The PDK used here is IHP SG13G2 with a modified .lib file: the timing, capacitance and power values were changed, while the .lef, .gds and wire RC files are unchanged. All results below are for the modified .lib, and differ from what the original PDK gives.

**config.mk**
```make
export PLATFORM = ihp-sg13g2
export DESIGN_NAME = pattern_detector_prog
export DESIGN_NICKNAME = d
export VERILOG_FILES = /design/src/rtl/pattern_det_pkg.sv /design/src/rtl/sat_counter.sv /design/src/rtl/pattern_detector_prog.sv
export SDC_FILE = /design/constraint.sdc
export NUM_CORES = 1
export LEC_CHECK = 0
export BUFFER_PORTS_ARGS = -buffer_cell sg13g2_buf_2
export CAP_MARGIN = 20
export CORE_ASPECT_RATIO = 1.2
export CORE_UTILIZATION = 59
export CTS_BUF_LIST = sg13g2_buf_4
export CTS_CLUSTER_DIAMETER = 150
export DETAILED_ROUTE_END_ITERATION = 8
export LIB_FILES = /design/modified/sg13g2_stdcell_typ_1p20V_25C.lib
export PLACE_DENSITY = 0.93
export SKIP_LAST_GASP = 1
export SYNTH_ARGS = -nofsm -noshare
export SYNTH_HDL_FRONTEND = slang
export SYNTH_SLANG_ARGS = --single-unit
```
**constraint.sdc**
```tcl
create_clock -name clk -period 3.32 [get_ports clk]
set_input_delay 0.166 -clock clk [delete_from_list [all_inputs] [get_ports clk]]
set_output_delay 0.166 -clock clk [all_outputs]
set_load 0.05 [all_outputs]
```
**src/rtl/pattern_det_pkg.sv**
```systemverilog
// Shared types and constants for the programmable serial pattern detector.
package pattern_det_pkg;

   typedef enum logic [1:0] {
      ST_UNCFG = 2'd0,
      ST_FILL  = 2'd1,
      ST_ARMED = 2'd2
   } state_e;

   localparam logic SYM_C = 1'b0;
   localparam logic SYM_B = 1'b1;

   // Legacy fixed detector pattern B,C,C,B,C (first symbol in the MSB)
   localparam logic [4:0]  BCCBC     = 5'b10010;
   localparam int unsigned BCCBC_LEN = 5;

endpackage

```
**src/rtl/sat_counter.sv**
```systemverilog
// Saturating up-counter; a clear and an increment in the same cycle yield 1.
module sat_counter #(
   parameter int unsigned WIDTH = 16
) (
   input  logic             clk,
   input  logic             reset,
   input  logic             clr,
   input  logic             inc,
   output logic [WIDTH-1:0] count
);

   logic [WIDTH-1:0] count_q, count_d, base_c;

   always_comb begin
      base_c  = clr ? '0 : count_q;
      count_d = base_c;
      if (inc && (base_c != '1)) count_d = base_c + WIDTH'(1);
   end

   always_ff @(posedge clk) begin
      if (reset) count_q <= '0;
      else       count_q <= count_d;
   end

   assign count = count_q;

endmodule

```
**src/rtl/pattern_detector_prog.sv**
```systemverilog
// Runtime-programmable serial pattern detector with overlap/non-overlap modes
// and a saturating match counter.
module pattern_detector_prog
   import pattern_det_pkg::*;
#(
   parameter int unsigned MAX_LEN = 8,
   parameter int unsigned LEN_W   = $clog2(MAX_LEN + 1),
   parameter int unsigned CNT_W   = 16
) (
   input  logic               clk,
   input  logic               reset,
   input  logic               cfg_we,
   input  logic [MAX_LEN-1:0] cfg_pattern,
   input  logic [LEN_W-1:0]   cfg_len,
   input  logic               cfg_overlap,
   output logic               cfg_err,
   input  logic               d_in,
   input  logic               valid_in,
   output logic               match,
   input  logic               count_clr,
   output logic [CNT_W-1:0]   match_count,
   output logic               configured
);

   state_e             state_q;
   // Only the previous MAX_LEN-1 symbols are kept; the current beat completes the window
   logic [MAX_LEN-2:0] hist_q;
   logic [LEN_W-1:0]   fill_q;
   logic [MAX_LEN-1:0] pat_q;
   logic [LEN_W-1:0]   len_q;
   logic               ovl_q;
   logic               match_q, cfg_err_q, configured_q;

   logic [MAX_LEN-1:0] win_c, mask_c;
   logic [MAX_LEN:0]   one_hot_c;
   logic [LEN_W:0]     fill_inc_c;
   logic               window_full_c, beat_c, hit_c, cfg_legal_c;

   // Window compare against the latched pattern, masked to the active length
   always_comb begin
      win_c         = {hist_q, d_in};
      one_hot_c     = (MAX_LEN+1)'(1) << len_q;
      mask_c        = MAX_LEN'(one_hot_c - (MAX_LEN+1)'(1));
      fill_inc_c    = {1'b0, fill_q} + (LEN_W+1)'(1);
      window_full_c = (fill_inc_c >= {1'b0, len_q});
      beat_c        = valid_in && !cfg_we && (state_q != ST_UNCFG);
      hit_c         = beat_c && window_full_c && (((win_c ^ pat_q) & mask_c) == '0);
      cfg_legal_c   = (cfg_len != '0) && (cfg_len <= LEN_W'(MAX_LEN));
   end

   // FSM and datapath; a configuration write takes priority over a data beat
   always_ff @(posedge clk) begin
      if (reset) begin
         state_q      <= ST_UNCFG;
         hist_q       <= '0;
         fill_q       <= '0;
         pat_q        <= '0;
         len_q        <= '0;
         ovl_q        <= 1'b0;
         match_q      <= 1'b0;
         cfg_err_q    <= 1'b0;
         configured_q <= 1'b0;
      end else begin
         match_q   <= hit_c;
         cfg_err_q <= 1'b0;
         if (cfg_we) begin
            if (cfg_legal_c) begin
               pat_q        <= cfg_pattern;
               len_q        <= cfg_len;
               ovl_q        <= cfg_overlap;
               hist_q       <= '0;
               fill_q       <= '0;
               state_q      <= ST_FILL;
               configured_q <= 1'b1;
            end else begin
               cfg_err_q <= 1'b1;
            end
         end else if (beat_c) begin
            hist_q <= win_c[MAX_LEN-2:0];
            if (hit_c && !ovl_q) begin
               fill_q  <= '0;
               state_q <= ST_FILL;
            end else if (window_full_c) begin
               fill_q  <= len_q;
               state_q <= ST_ARMED;
            end else begin
               fill_q  <= fill_inc_c[LEN_W-1:0];
               state_q <= ST_FILL;
            end
         end
      end
   end

   sat_counter #(.WIDTH(CNT_W)) u_match_cnt (
      .clk   (clk),
      .reset (reset),
      .clr   (count_clr),
      .inc   (hit_c),
      .count (match_count)
   );

   assign match      = match_q;
   assign cfg_err    = cfg_err_q;
   assign configured = configured_q;

endmodule

```
**ihp-sg13g2_excerpts/config.mk**
```make
# Excerpt of ihp-sg13g2/config.mk
# The design's config.mk overrides what is set with ?=.
export DONT_USE_CELLS += \
sg13g2_lgcp_1 \
sg13g2_sighold \
sg13g2_slgcp_1 \
sg13g2_dfrbp_2
export IO_PLACER_V ?= Metal2
export IO_PLACER_H ?= Metal3
export CORE_MARGIN ?= 17.5
export PLACE_DENSITY ?= 0.65
export MIN_ROUTING_LAYER    ?= Metal2
export MAX_ROUTING_LAYER    ?= Metal5
```
**ihp-sg13g2_excerpts/tech.lef**
```lef
# Excerpt of ihp-sg13g2/lef/sg13g2_tech.lef
LAYER Metal1
  TYPE ROUTING ;
  DIRECTION HORIZONTAL ;
  PITCH 0.42 ;
  WIDTH 0.16 ;
END Metal1
LAYER Metal2
  TYPE ROUTING ;
  DIRECTION VERTICAL ;
  PITCH 0.48 ;
  WIDTH 0.20 ;
END Metal2
LAYER Metal3
  TYPE ROUTING ;
  DIRECTION HORIZONTAL ;
  PITCH 0.42 ;
  WIDTH 0.20 ;
END Metal3
LAYER Metal4
  TYPE ROUTING ;
  DIRECTION VERTICAL ;
  PITCH 0.48 ;
  WIDTH 0.20 ;
END Metal4
LAYER Metal5
  TYPE ROUTING ;
  DIRECTION HORIZONTAL ;
  PITCH 0.42 ;
  WIDTH 0.20 ;
END Metal5
# Excerpt of ihp-sg13g2/lef/sg13g2_stdcell.lef
SITE CoreSite
  CLASS CORE ;
  SIZE 0.48 BY 3.78 ;
END CoreSite
```
**ihp-sg13g2_excerpts/setRC.tcl**
```tcl
# Excerpt of ihp-sg13g2/setRC.tcl
# kohm/um and pF/um, for estimates until the routed wires are extracted.
set_layer_rc -layer Metal2 -resistance 2.53519E-03 -capacitance 1.69121E-04
set_layer_rc -layer Metal3 -resistance 1.54329E-03 -capacitance 1.82832E-04
set_layer_rc -layer Metal4 -resistance 6.31424E-04 -capacitance 1.66454E-04
set_layer_rc -layer Metal5 -resistance 6.84051E-04 -capacitance 8.57431E-05
set_wire_rc -signal -resistance 2.07259E-03 -capacitance 1.73072E-04
set_wire_rc -clock -resistance 2.48603E-03 -capacitance 1.44812E-04
```
**ihp-sg13g2_excerpts/modified/cells.lib**
```liberty
/* modified .lib: these are not the original PDK's values */
/* Excerpt of the modified library that the flow read. Cells: for some kinds of gate, the type with
   the most instances after synthesis. Some cells of the worst setup path after layout are included.
   Some of that path's arcs have their delay table, with only the index points near the path's slews
   and loads. Of an arc's conditions, only those that set its delay on the path are kept. Further
   tables are examples, with their first few index points only. Everything else is left out. */
/* /design/modified/sg13g2_stdcell_typ_1p20V_25C.lib (modified) */
library (sg13g2_stdcell_typ_1p20V_25C) {
  delay_model : table_lookup;
  capacitive_load_unit (1,pf);
  leakage_power_unit : "1pW";
  time_unit : "1ns";
  voltage_unit : "1V";
  nom_voltage : 1.2;
  power_lut_template (POWER_7x7ds1) {
    variable_1 : input_transition_time;
    variable_2 : total_output_net_capacitance;
  }
  lu_table_template (TIMING_DELAY_7x7ds1) {
    variable_1 : input_net_transition;
    variable_2 : total_output_net_capacitance;
  }
  power_lut_template (passive_POWER_7x1ds1) {
    variable_1 : input_transition_time;
  }
  cell (sg13g2_a21oi_1) {
    area : 9.072;
    cell_leakage_power : 74.41;
    pin (Y) {
      direction : "output";
      function : "!((A1*A2)+B1)";
      timing () {
        related_pin : "A1";
        timing_sense : negative_unate;
        timing_type : combinational;
        cell_rise (TIMING_DELAY_7x7ds1) {
          index_1 ("0.174, 0.3294");
          index_2 ("0.001, 0.0234, 0.039");
          values ( \
            "0.133574, 0.367216, 0.508292", \
            "0.160531, 0.441332, 0.591663" \
          );
        }
      }
      internal_power () {
        related_pin : "B1";
        rise_power (POWER_7x7ds1) {
          index_1 ("0.0186, 0.0966, 0.174");
          index_2 ("0.001, 0.0234");
          values ( \
            "0.00297645, 0.00357032", \
            "0.00289756, 0.00324001", \
            "0.00310195, 0.00313841" \
          );
        }
      }
    }
    pin (A1) {
      direction : "input";
      capacitance : 0.00298378;
    }
    pin (A2) {
      direction : "input";
      capacitance : 0.003019;
    }
    pin (B1) {
      direction : "input";
      capacitance : 0.00284951;
    }
  }
  cell (sg13g2_and3_1) {
    area : 12.7008;
    cell_leakage_power : 92.3971;
    pin (X) {
      direction : "output";
      function : "(A*B*C)";
      timing () {
        related_pin : "A";
        timing_sense : positive_unate;
        timing_type : combinational;
        cell_rise (TIMING_DELAY_7x7ds1) {
          index_1 ("0.0186, 0.0966");
          index_2 ("0.001, 0.0234, 0.039");
          values ( \
            "0.145639, 0.268123, 0.339343", \
            "0.197154, 0.320465, 0.392152" \
          );
        }
      }
    }
    pin (A) {
      direction : "input";
      capacitance : 0.00248501;
    }
    pin (B) {
      direction : "input";
      capacitance : 0.00246412;
    }
    pin (C) {
      direction : "input";
      capacitance : 0.00247203;
    }
  }
  cell (sg13g2_buf_1) {
    area : 7.2576;
    cell_leakage_power : 79.4282;
    pin (X) {
      direction : "output";
      function : "A";
      timing () {
        related_pin : "A";
        timing_sense : positive_unate;
        timing_type : combinational;
        cell_fall (TIMING_DELAY_7x7ds1) {
          index_1 ("0.0186, 0.0966, 0.174, 0.3294, 0.6408");
          index_2 ("0.001, 0.0234, 0.039, 0.0648");
          values ( \
            "0.0648189, 0.132706, 0.175612, 0.246207", \
            "0.105142, 0.174827, 0.217815, 0.288466", \
            "0.129668, 0.201061, 0.244182, 0.315021", \
            "0.163252, 0.239344, 0.282349, 0.353267", \
            "0.207464, 0.291845, 0.334892, 0.405642" \
          );
        }
      }
    }
    pin (A) {
      direction : "input";
      capacitance : 0.00301031;
    }
  }
  cell (sg13g2_dfrbpq_1) {
    area : 48.9888;
    cell_leakage_power : 423.728;
    pin (Q) {
      direction : "output";
      function : "IQ";
      timing () {
        related_pin : "CLK";
        timing_sense : non_unate;
        timing_type : rising_edge;
        cell_fall (TIMING_DELAY_7x7ds1) {
          index_1 ("0.0186, 0.0966, 0.174");
          index_2 ("0.0234, 0.039");
          values ( \
            "0.414054, 0.482587", \
            "0.488769, 0.557574", \
            "0.538772, 0.607502" \
          );
        }
      }
    }
    pin (CLK) {
      direction : "input";
      capacitance : 0.00296356;
      internal_power () {
        rise_power (passive_POWER_7x1ds1) {
          index_1 ("0.0186, 0.0966, 0.174");
          values ( \
            "0.0153551, 0.0148181, 0.0148548" \
          );
        }
      }
    }
    pin (D) {
      direction : "input";
      capacitance : 0.00151899;
    }
    pin (RESET_B) {
      direction : "input";
      capacitance : 0.00544273;
    }
    ff (IQ,IQN) {
      clear : "RESET_B'";
      clocked_on : "CLK";
      next_state : "D";
    }
  }
  cell (sg13g2_inv_1) {
    area : 5.4432;
    cell_leakage_power : 59.853;
    pin (Y) {
      direction : "output";
      function : "!(A)";
      timing () {
        related_pin : "A";
        timing_sense : negative_unate;
        timing_type : combinational;
        cell_rise (TIMING_DELAY_7x7ds1) {
          index_1 ("0.0186, 0.0966");
          index_2 ("0.001, 0.0234, 0.039");
          values ( \
            "0.0271454, 0.112064, 0.169141", \
            "0.0525801, 0.16814, 0.227491" \
          );
        }
      }
    }
    pin (A) {
      direction : "input";
      capacitance : 0.00361299;
    }
  }
  cell (sg13g2_mux2_1) {
    area : 18.144;
    cell_leakage_power : 241.412;
    pin (X) {
      direction : "output";
      function : "(!S*A0)+(S*A1)";
      timing () {
        related_pin : "S";
        timing_sense : negative_unate;
        timing_type : combinational;
        when : "(A0 * !A1)";
        cell_fall (TIMING_DELAY_7x7ds1) {
          index_1 ("0.0186, 0.0966, 0.174");
          index_2 ("0.001, 0.0234");
          values ( \
            "0.20791, 0.307026", \
            "0.257988, 0.356995", \
            "0.289899, 0.38873" \
          );
        }
      }
    }
    pin (A0) {
      direction : "input";
      capacitance : 0.00389277;
    }
    pin (A1) {
      direction : "input";
      capacitance : 0.00403845;
    }
    pin (S) {
      direction : "input";
      capacitance : 0.00707043;
    }
  }
  cell (sg13g2_nand2_1) {
    area : 7.2576;
    cell_leakage_power : 92.62;
    pin (Y) {
      direction : "output";
      function : "!(A*B)";
      internal_power () {
        related_pin : "B";
        rise_power (POWER_7x7ds1) {
          index_1 ("0.0186, 0.0966");
          index_2 ("0.001, 0.0234, 0.039");
          values ( \
            "0.00145779, 0.00156805, 0.00154961", \
            "0.00134379, 0.00146632, 0.0014702" \
          );
        }
      }
    }
    pin (A) {
      direction : "input";
      capacitance : 0.00398258;
    }
    pin (B) {
      direction : "input";
      capacitance : 0.00410981;
    }
  }
  cell (sg13g2_nand2b_1) {
    area : 9.072;
    pin (Y) {
      direction : "output";
      function : "!(!A_N*B)";
      timing () {
        related_pin : "A_N";
        timing_sense : positive_unate;
        timing_type : combinational;
        cell_fall (TIMING_DELAY_7x7ds1) {
          index_1 ("0.174, 0.3294");
          index_2 ("0.001, 0.0234, 0.039");
          values ( \
            "0.210157, 0.387532, 0.505082", \
            "0.261051, 0.440428, 0.558428" \
          );
        }
      }
    }
    pin (A_N) {
      direction : "input";
      capacitance : 0.00309421;
    }
    pin (B) {
      direction : "input";
      capacitance : 0.00417501;
    }
  }
  cell (sg13g2_nand4_1) {
    area : 10.8864;
    pin (Y) {
      direction : "output";
      function : "!(A*B*C*D)";
      timing () {
        related_pin : "C";
        timing_sense : negative_unate;
        timing_type : combinational;
        cell_fall (TIMING_DELAY_7x7ds1) {
          index_1 ("0.3294, 0.6408, 1.263");
          index_2 ("0.001, 0.0234, 0.039");
          values ( \
            "0.273104, 0.658784, 0.892227", \
            "0.338265, 0.804852, 1.05886", \
            "0.423383, 1.03347, 1.33385" \
          );
        }
      }
    }
    pin (A) {
      direction : "input";
      capacitance : 0.00396202;
    }
    pin (B) {
      direction : "input";
      capacitance : 0.00415427;
    }
    pin (C) {
      direction : "input";
      capacitance : 0.00418012;
    }
    pin (D) {
      direction : "input";
      capacitance : 0.00413909;
    }
  }
  cell (sg13g2_nor2_1) {
    area : 7.2576;
    cell_leakage_power : 75.4604;
    pin (Y) {
      direction : "output";
      function : "!(A+B)";
      timing () {
        related_pin : "A";
        timing_sense : negative_unate;
        timing_type : combinational;
        cell_fall (TIMING_DELAY_7x7ds1) {
          index_1 ("0.174, 0.3294, 0.6408");
          index_2 ("0.001, 0.0234");
          values ( \
            "0.0984391, 0.234795", \
            "0.128302, 0.313834", \
            "0.16861, 0.430063" \
          );
        }
      }
    }
    pin (A) {
      direction : "input";
      capacitance : 0.00346638;
    }
    pin (B) {
      direction : "input";
      capacitance : 0.00332773;
    }
  }
  cell (sg13g2_o21ai_1) {
    area : 9.072;
    cell_leakage_power : 148.169;
    pin (Y) {
      direction : "output";
      function : "!((A1+A2)*B1)";
      timing () {
        related_pin : "A1";
        timing_sense : negative_unate;
        timing_type : combinational;
        cell_rise (TIMING_DELAY_7x7ds1) {
          index_1 ("0.0186, 0.0966");
          index_2 ("0.001, 0.0234");
          values ( \
            "0.090236, 0.301896", \
            "0.12872, 0.345643" \
          );
        }
      }
    }
    pin (A1) {
      direction : "input";
      capacitance : 0.00475389;
    }
    pin (A2) {
      direction : "input";
      capacitance : 0.00471025;
    }
    pin (B1) {
      direction : "input";
      capacitance : 0.00452558;
    }
  }
  cell (sg13g2_or3_1) {
    area : 12.7008;
    cell_leakage_power : 124.361;
    pin (X) {
      direction : "output";
      function : "(A+B+C)";
      timing () {
        related_pin : "A";
        timing_sense : positive_unate;
        timing_type : combinational;
        cell_rise (TIMING_DELAY_7x7ds1) {
          index_1 ("0.0186, 0.0966, 0.174");
          index_2 ("0.001, 0.0234, 0.039");
          values ( \
            "0.115556, 0.236633, 0.314874", \
            "0.188741, 0.310524, 0.388693", \
            "0.238498, 0.362235, 0.440336" \
          );
        }
      }
    }
    pin (A) {
      direction : "input";
      capacitance : 0.00249046;
    }
    pin (B) {
      direction : "input";
      capacitance : 0.00242652;
    }
    pin (C) {
      direction : "input";
      capacitance : 0.00230696;
    }
  }
  cell (sg13g2_tiehi) {
    area : 7.2576;
    cell_leakage_power : 67.9373;
    pin (L_HI) {
      direction : "output";
      function : "1";
    }
  }
  cell (sg13g2_xnor2_1) {
    area : 14.5152;
    cell_leakage_power : 140.232;
    pin (Y) {
      direction : "output";
      function : "!(A^B)";
      timing () {
        related_pin : "A";
        timing_sense : non_unate;
        timing_type : combinational;
        cell_rise (TIMING_DELAY_7x7ds1) {
          index_1 ("0.0186, 0.0966");
          index_2 ("0.001, 0.0234");
          values ( \
            "0.0826821, 0.283351", \
            "0.124545, 0.332246" \
          );
        }
      }
    }
    pin (A) {
      direction : "input";
      capacitance : 0.00770185;
    }
    pin (B) {
      direction : "input";
      capacitance : 0.00697098;
    }
  }
}
```
Results with the modified .lib:
The excerpt's cells in the synthesized netlist
{"cell_type": "dfrbpq_1", "n": 45, "total_area_um2": 2204.5}
{"cell_type": "nand2_1", "n": 44, "total_area_um2": 319.3}
{"cell_type": "a21oi_1", "n": 41, "total_area_um2": 372.0}
{"cell_type": "nor2_1", "n": 21, "total_area_um2": 152.4}
{"cell_type": "o21ai_1", "n": 20, "total_area_um2": 181.4}
{"cell_type": "inv_1", "n": 15, "total_area_um2": 81.6}
{"cell_type": "nand2b_1", "n": 10, "total_area_um2": 90.7}
{"cell_type": "buf_1", "n": 10, "total_area_um2": 72.6}
{"cell_type": "nand4_1", "n": 8, "total_area_um2": 87.1}
{"cell_type": "xnor2_1", "n": 7, "total_area_um2": 101.6}
{"cell_type": "or3_1", "n": 6, "total_area_um2": 76.2}
{"cell_type": "and3_1", "n": 4, "total_area_um2": 50.8}
{"cell_type": "mux2_1", "n": 2, "total_area_um2": 36.3}
{"cell_type": "tiehi", "n": 1, "total_area_um2": 7.3}
{"cell_type": "types not in the excerpt (18)", "n": 73, "total_area_um2": 809.2}
{"cell_type": "total", "n": 307, "total_area_um2": 4643.0}

Worst setup path after layout, arc by arc
Extracted parasitics: loads include the wires, and delays are computed at the effective capacitance, not at the whole load.
{"block": "layout_path_start", "kind": "flip-flop to flip-flop", "launch_clock_arrival_ns": 0.3090}
{"cell_type": "dfrbpq_1", "pins": "CLK -> Q", "edges": "rise -> fall", "wire_delay_in_ns": 0.0000, "in_slew_ns": 0.0584, "fanout": 7, "load_pF": 0.0336, "cell_delay_ns": 0.4971}
{"cell_type": "nand2b_1", "pins": "A_N -> Y", "edges": "fall -> fall", "wire_delay_in_ns": 0.0001, "in_slew_ns": 0.2146, "fanout": 2, "load_pF": 0.0151, "cell_delay_ns": 0.3356}
{"cell_type": "a21oi_1", "pins": "A1 -> Y", "edges": "fall -> rise", "wire_delay_in_ns": 0.0002, "in_slew_ns": 0.2245, "fanout": 3, "load_pF": 0.0185, "cell_delay_ns": 0.3362}
{"cell_type": "nor2_1", "pins": "A -> Y", "edges": "rise -> fall", "wire_delay_in_ns": 0.0002, "in_slew_ns": 0.2907, "fanout": 2, "load_pF": 0.0104, "cell_delay_ns": 0.1936}
{"cell_type": "a221oi_1", "pins": "A1 -> Y", "edges": "fall -> rise", "wire_delay_in_ns": 0.0001, "in_slew_ns": 0.1325, "fanout": 2, "load_pF": 0.0131, "cell_delay_ns": 0.3919}
{"cell_type": "nand4_1", "pins": "C -> Y", "edges": "rise -> fall", "wire_delay_in_ns": 0.0001, "in_slew_ns": 0.3501, "fanout": 1, "load_pF": 0.0052, "cell_delay_ns": 0.3503}
{"cell_type": "buf_1", "pins": "A -> X", "edges": "fall -> fall", "wire_delay_in_ns": 0.0000, "in_slew_ns": 0.2437, "fanout": 8, "load_pF": 0.0301, "cell_delay_ns": 0.2365}
{"cell_type": "buf_1", "pins": "A -> X", "edges": "fall -> fall", "wire_delay_in_ns": 0.0003, "in_slew_ns": 0.1241, "fanout": 2, "load_pF": 0.0130, "cell_delay_ns": 0.1515}
{"cell_type": "nor3_2", "pins": "C -> Y", "edges": "fall -> rise", "wire_delay_in_ns": 0.0002, "in_slew_ns": 0.0627, "fanout": 1, "load_pF": 0.0106, "cell_delay_ns": 0.1529}
{"cell_type": "mux2_1", "pins": "S -> X", "edges": "rise -> fall", "wire_delay_in_ns": 0.0001, "in_slew_ns": 0.1551, "fanout": 1, "load_pF": 0.0058, "cell_delay_ns": 0.3034}
{"block": "layout_path_end", "arrival_ns": 3.2595, "required_ns": 3.3891, "path_slack_ns": 0.1296}

Results with the modified .lib:
==> impl_metrics.env <==
export IMPL_ys_seq_area_share_pct=47.5
export IMPL_fanout_violations=0
export IMPL_wl_metal2_mm=4.86
export IMPL_yosys_register_bits=45
export IMPL_worst_path_dominant_cell_family="simple AND/OR/NAND/NOR gates"
export IMPL_slowest_stage="dfrbpq_1"
export IMPL_fmax_mhz=313
export IMPL_synthCells=307
export IMPL_drc=0
export IMPL_crit_top_cell="buf_1"
export IMPL_worst_pin_slew_ns=0.572
export IMPL_gp_congestion=0.489
export IMPL_ant_nets=0
export IMPL_crit_buf_inv=2
export IMPL_setup_viol=0
export IMPL_wire_per_inst_um=21.0
export IMPL_dp_hpwl_mm=6.88
export IMPL_endpoint_kind="flip-flop"
export IMPL_synth_cell_types=32
export IMPL_nNetsFinal=434
export IMPL_grt_max_degree=9
export IMPL_critPathKind="flip-flop to flip-flop"
export IMPL_diodes=0
export IMPL_drv_slew=0
export IMPL_power_internal_mw=1.15
export IMPL_routed_wl_metal4_um=470
export IMPL_clockPowerShare_pct=16.6
export IMPL_fp_coreArea_um2=7620
export IMPL_synth_top_cell_area_share_pct=47.5
export IMPL_fp_row_count=25
export IMPL_power_switching_mw=0.197
export IMPL_crit_required_ns=3.39
export IMPL_ctsHtreeMaxLevel=3
export IMPL_fin_crit_sh_pct=96.1
export IMPL_fin_crit_ns=3.19
export IMPL_cts_num_sinks=45
export IMPL_fin_skew_ns=0.00736
export IMPL_metal3WireLength_mm=3.46
export IMPL_layout_drive_gt1_share_pct=14.0
export IMPL_routed_wl_mm=8.81
export IMPL_peakVddDrop_v=0.00242
export IMPL_outcome="finished, final reports clean"
export IMPL_combPwrFrac_pct=6.1
export IMPL_cts_tree="done"
export IMPL_synth_area_leader_cell="dfrbpq_1"
export IMPL_fp_dieW_um=116
export IMPL_cap_violations=0
export IMPL_ys_top_cells_by_area="dfrbpq_1 (47%), a21oi_1 (8.0%), nand2_1 (6.9%), o21ai_1 (3.9%), nor2_1 (3.3%)"
export IMPL_vias=2490
export IMPL_path_cells="nand2b_1 > a21oi_1 > nor2_1 > a221oi_1 > nand4_1 > buf_1 > buf_1 > nor3_2 > mux2_1"
export IMPL_numCtsBuffers=9
export IMPL_clock_path_buffers=2
export IMPL_antenna_found_initial=0
export IMPL_slew_headroom_pct=77.2
export IMPL_power_frac_seq_pct=77.4
export IMPL_syn_area_um2=4640
export IMPL_switching_share_pct=14.6
export IMPL_cellPowerDensity_nw_per_um2=240
export IMPL_nWellTaps=0
export IMPL_grt_overflow=0
export IMPL_arrival_ns=3.26
export IMPL_leakage_nw=157
export IMPL_cp_max_fo=8
export IMPL_grt_pass1_vias=2398
export IMPL_syn_to_final_growth_pct=20.5
export IMPL_yosys_warnings=1
export IMPL_start_util_pct=60.9
export IMPL_root_buffer="buf_4"
export IMPL_vias_per_cell=5.93
export IMPL_syn_avg_cell_area_um2=15.1
export IMPL_grt_pass1_wl_mm=14.5
export IMPL_hold_violations=0
export IMPL_io_buffers=37
export IMPL_slowest_delay_ns=0.50
export IMPL_hold_buffers=0
export IMPL_dieArea_um2=15300
export IMPL_utilization_pct=73.4
export IMPL_startpoint_type="flip-flop"
export IMPL_holdWs_ns=0.146
export IMPL_num_fill_cells=357
export IMPL_chipHeight_um=132
export IMPL_dr_pass1_iters=4
export IMPL_drt_iter0_drc=149
export IMPL_min_path_type="input port to flip-flop"
export IMPL_report_power_total_mw=1.34
export IMPL_setup_ws_ns=0.130
export IMPL_clk_pin_slew_worst_paths_ns=0.06
export IMPL_place_ws_ns=0.129
export IMPL_clk_latency_ns=0.31
export IMPL_grtUsageTotal_pct=8.20
export IMPL_io_pins=38
==> repair_timing <==
item,in CTS,in global routing
gates resized for setup,0,3
setup buffers,0,3
endpoints found under the setup margin,0,9
==> layer usage <==
layer   track usage [%]  share of wire, %
Metal2             23.3                55
Metal3             11.2                39
Metal4                0               5.3
Metal5                0              0.17
==> area by class of cell <==
cell class,instances,area (µm²),share of cell area (%)
clock buffer,9,131,2.33
inverter,15,81.6,1.46
tie,45,327,5.84
multi-input combinational,233,2260,40.3
timing repair buffer,66,550,9.82
sequential,45,2210,39.5
clock inverter,7,38.1,0.681
==> per-stage QoR <==
stage / area (µm²) / setup TNS (ns) / instances
global placement: 5390 / 0 / 401
CTS: 5560 / 0 / 417
global route: 5600 / -0.124 / 420
detailed placement: 5390 / 0 / 401
floorplan: 4970 / 0 / 351
finish: 5600 / 0 / 420
==> cells by family after synthesis <==
kind of cell	count (synthesis)	synth area share (%)
AND/OR/NAND/NOR	144	27.8
XOR/XNOR	13	4.06
other	1	0.156
flip-flops	45	47.5
AO/OA/AOI/OAI	74	15.7
buffers and inverters	28	4.03
multiplexers	2	0.782
==> power groups by stage <==
stage / Sequential, mW / Clock [mW] / Combinational, mW
final: 1.04 / 0.222 / 0.0814
after global routing: 1.04 / 0.246 / 0.0911
after CTS: 1.04 / 0.226 / 0.0792
after detailed placement: 1.06 / 0 / 0.0785
after global placement: 1.06 / 0 / 0.0763
after floorplan: 1.06 / 0 / 0.0503
==> tightest hold or removal path, stage by stage <==
cell,delay [ns]
buf_2,0.07
nand2_1,0.06
a21oi_1,0.08
==> final timing paths <==
| path | startpoint | to | slack, ns | cells past startpoint |
|---|---|---|---|---|
| hold reg to reg | state_q[0] | state_q[0] | 0.63 | 2 |
| setup reg to reg | len_q[2] | u_match_cnt.count[14] | 0.13 | 9 |
| hold / removal | cfg_pattern[3] | pat_q[3] | 0.15 | 3 |
| setup / recovery | len_q[2] | u_match_cnt.count[14] | 0.13 | 9 |
==> registers in the layout, indices dropped and copies added, names as in the netlist <==
register	flops
ovl_q	1
pat_q	8
cfg_err	1
state_q	2
hist_q	7
u_match_cnt.count	16
configured	1
fill_q	4
len_q	4
match	1
==> synthesized netlist by cell type <==
master    number
nor2b_1       10
o21ai_1       20
a22oi_1        1
or2_1          2
xor2_1         6
nor2_1        21
a21oi_1       41
mux2_1         2
nor2_2         1
nor4_2         1
nand2_1       44
buf_4          1
and3_1         4
nor4_1         1
nand2b_1      10
tiehi          1
nand3_1       12
or3_1          6
buf_2          2
nor3_2         2
nand3b_1       1
or3_2          1
inv_1         15
buf_1         10
or4_1          2
nand4_1        8
nor3_1        14
dfrbpq_1      45
xnor2_1        7
and2_1         4
a21o_1         5
a221oi_1       7
==> placed cells by master, fill, tap and decap left out, types with 9 or more instances in the layout <==
cell type	instances
a21oi_1	40
buf_1	27
buf_2	39
buf_4	9
dfrbpq_1	41
inv_1	22
nand2_1	44
nand2b_1	10
nand3_1	12
nor2_1	21
nor2b_1	10
nor3_1	13
o21ai_1	20
tiehi	45
No activity file was read; power rests on OpenSTA's default activity.
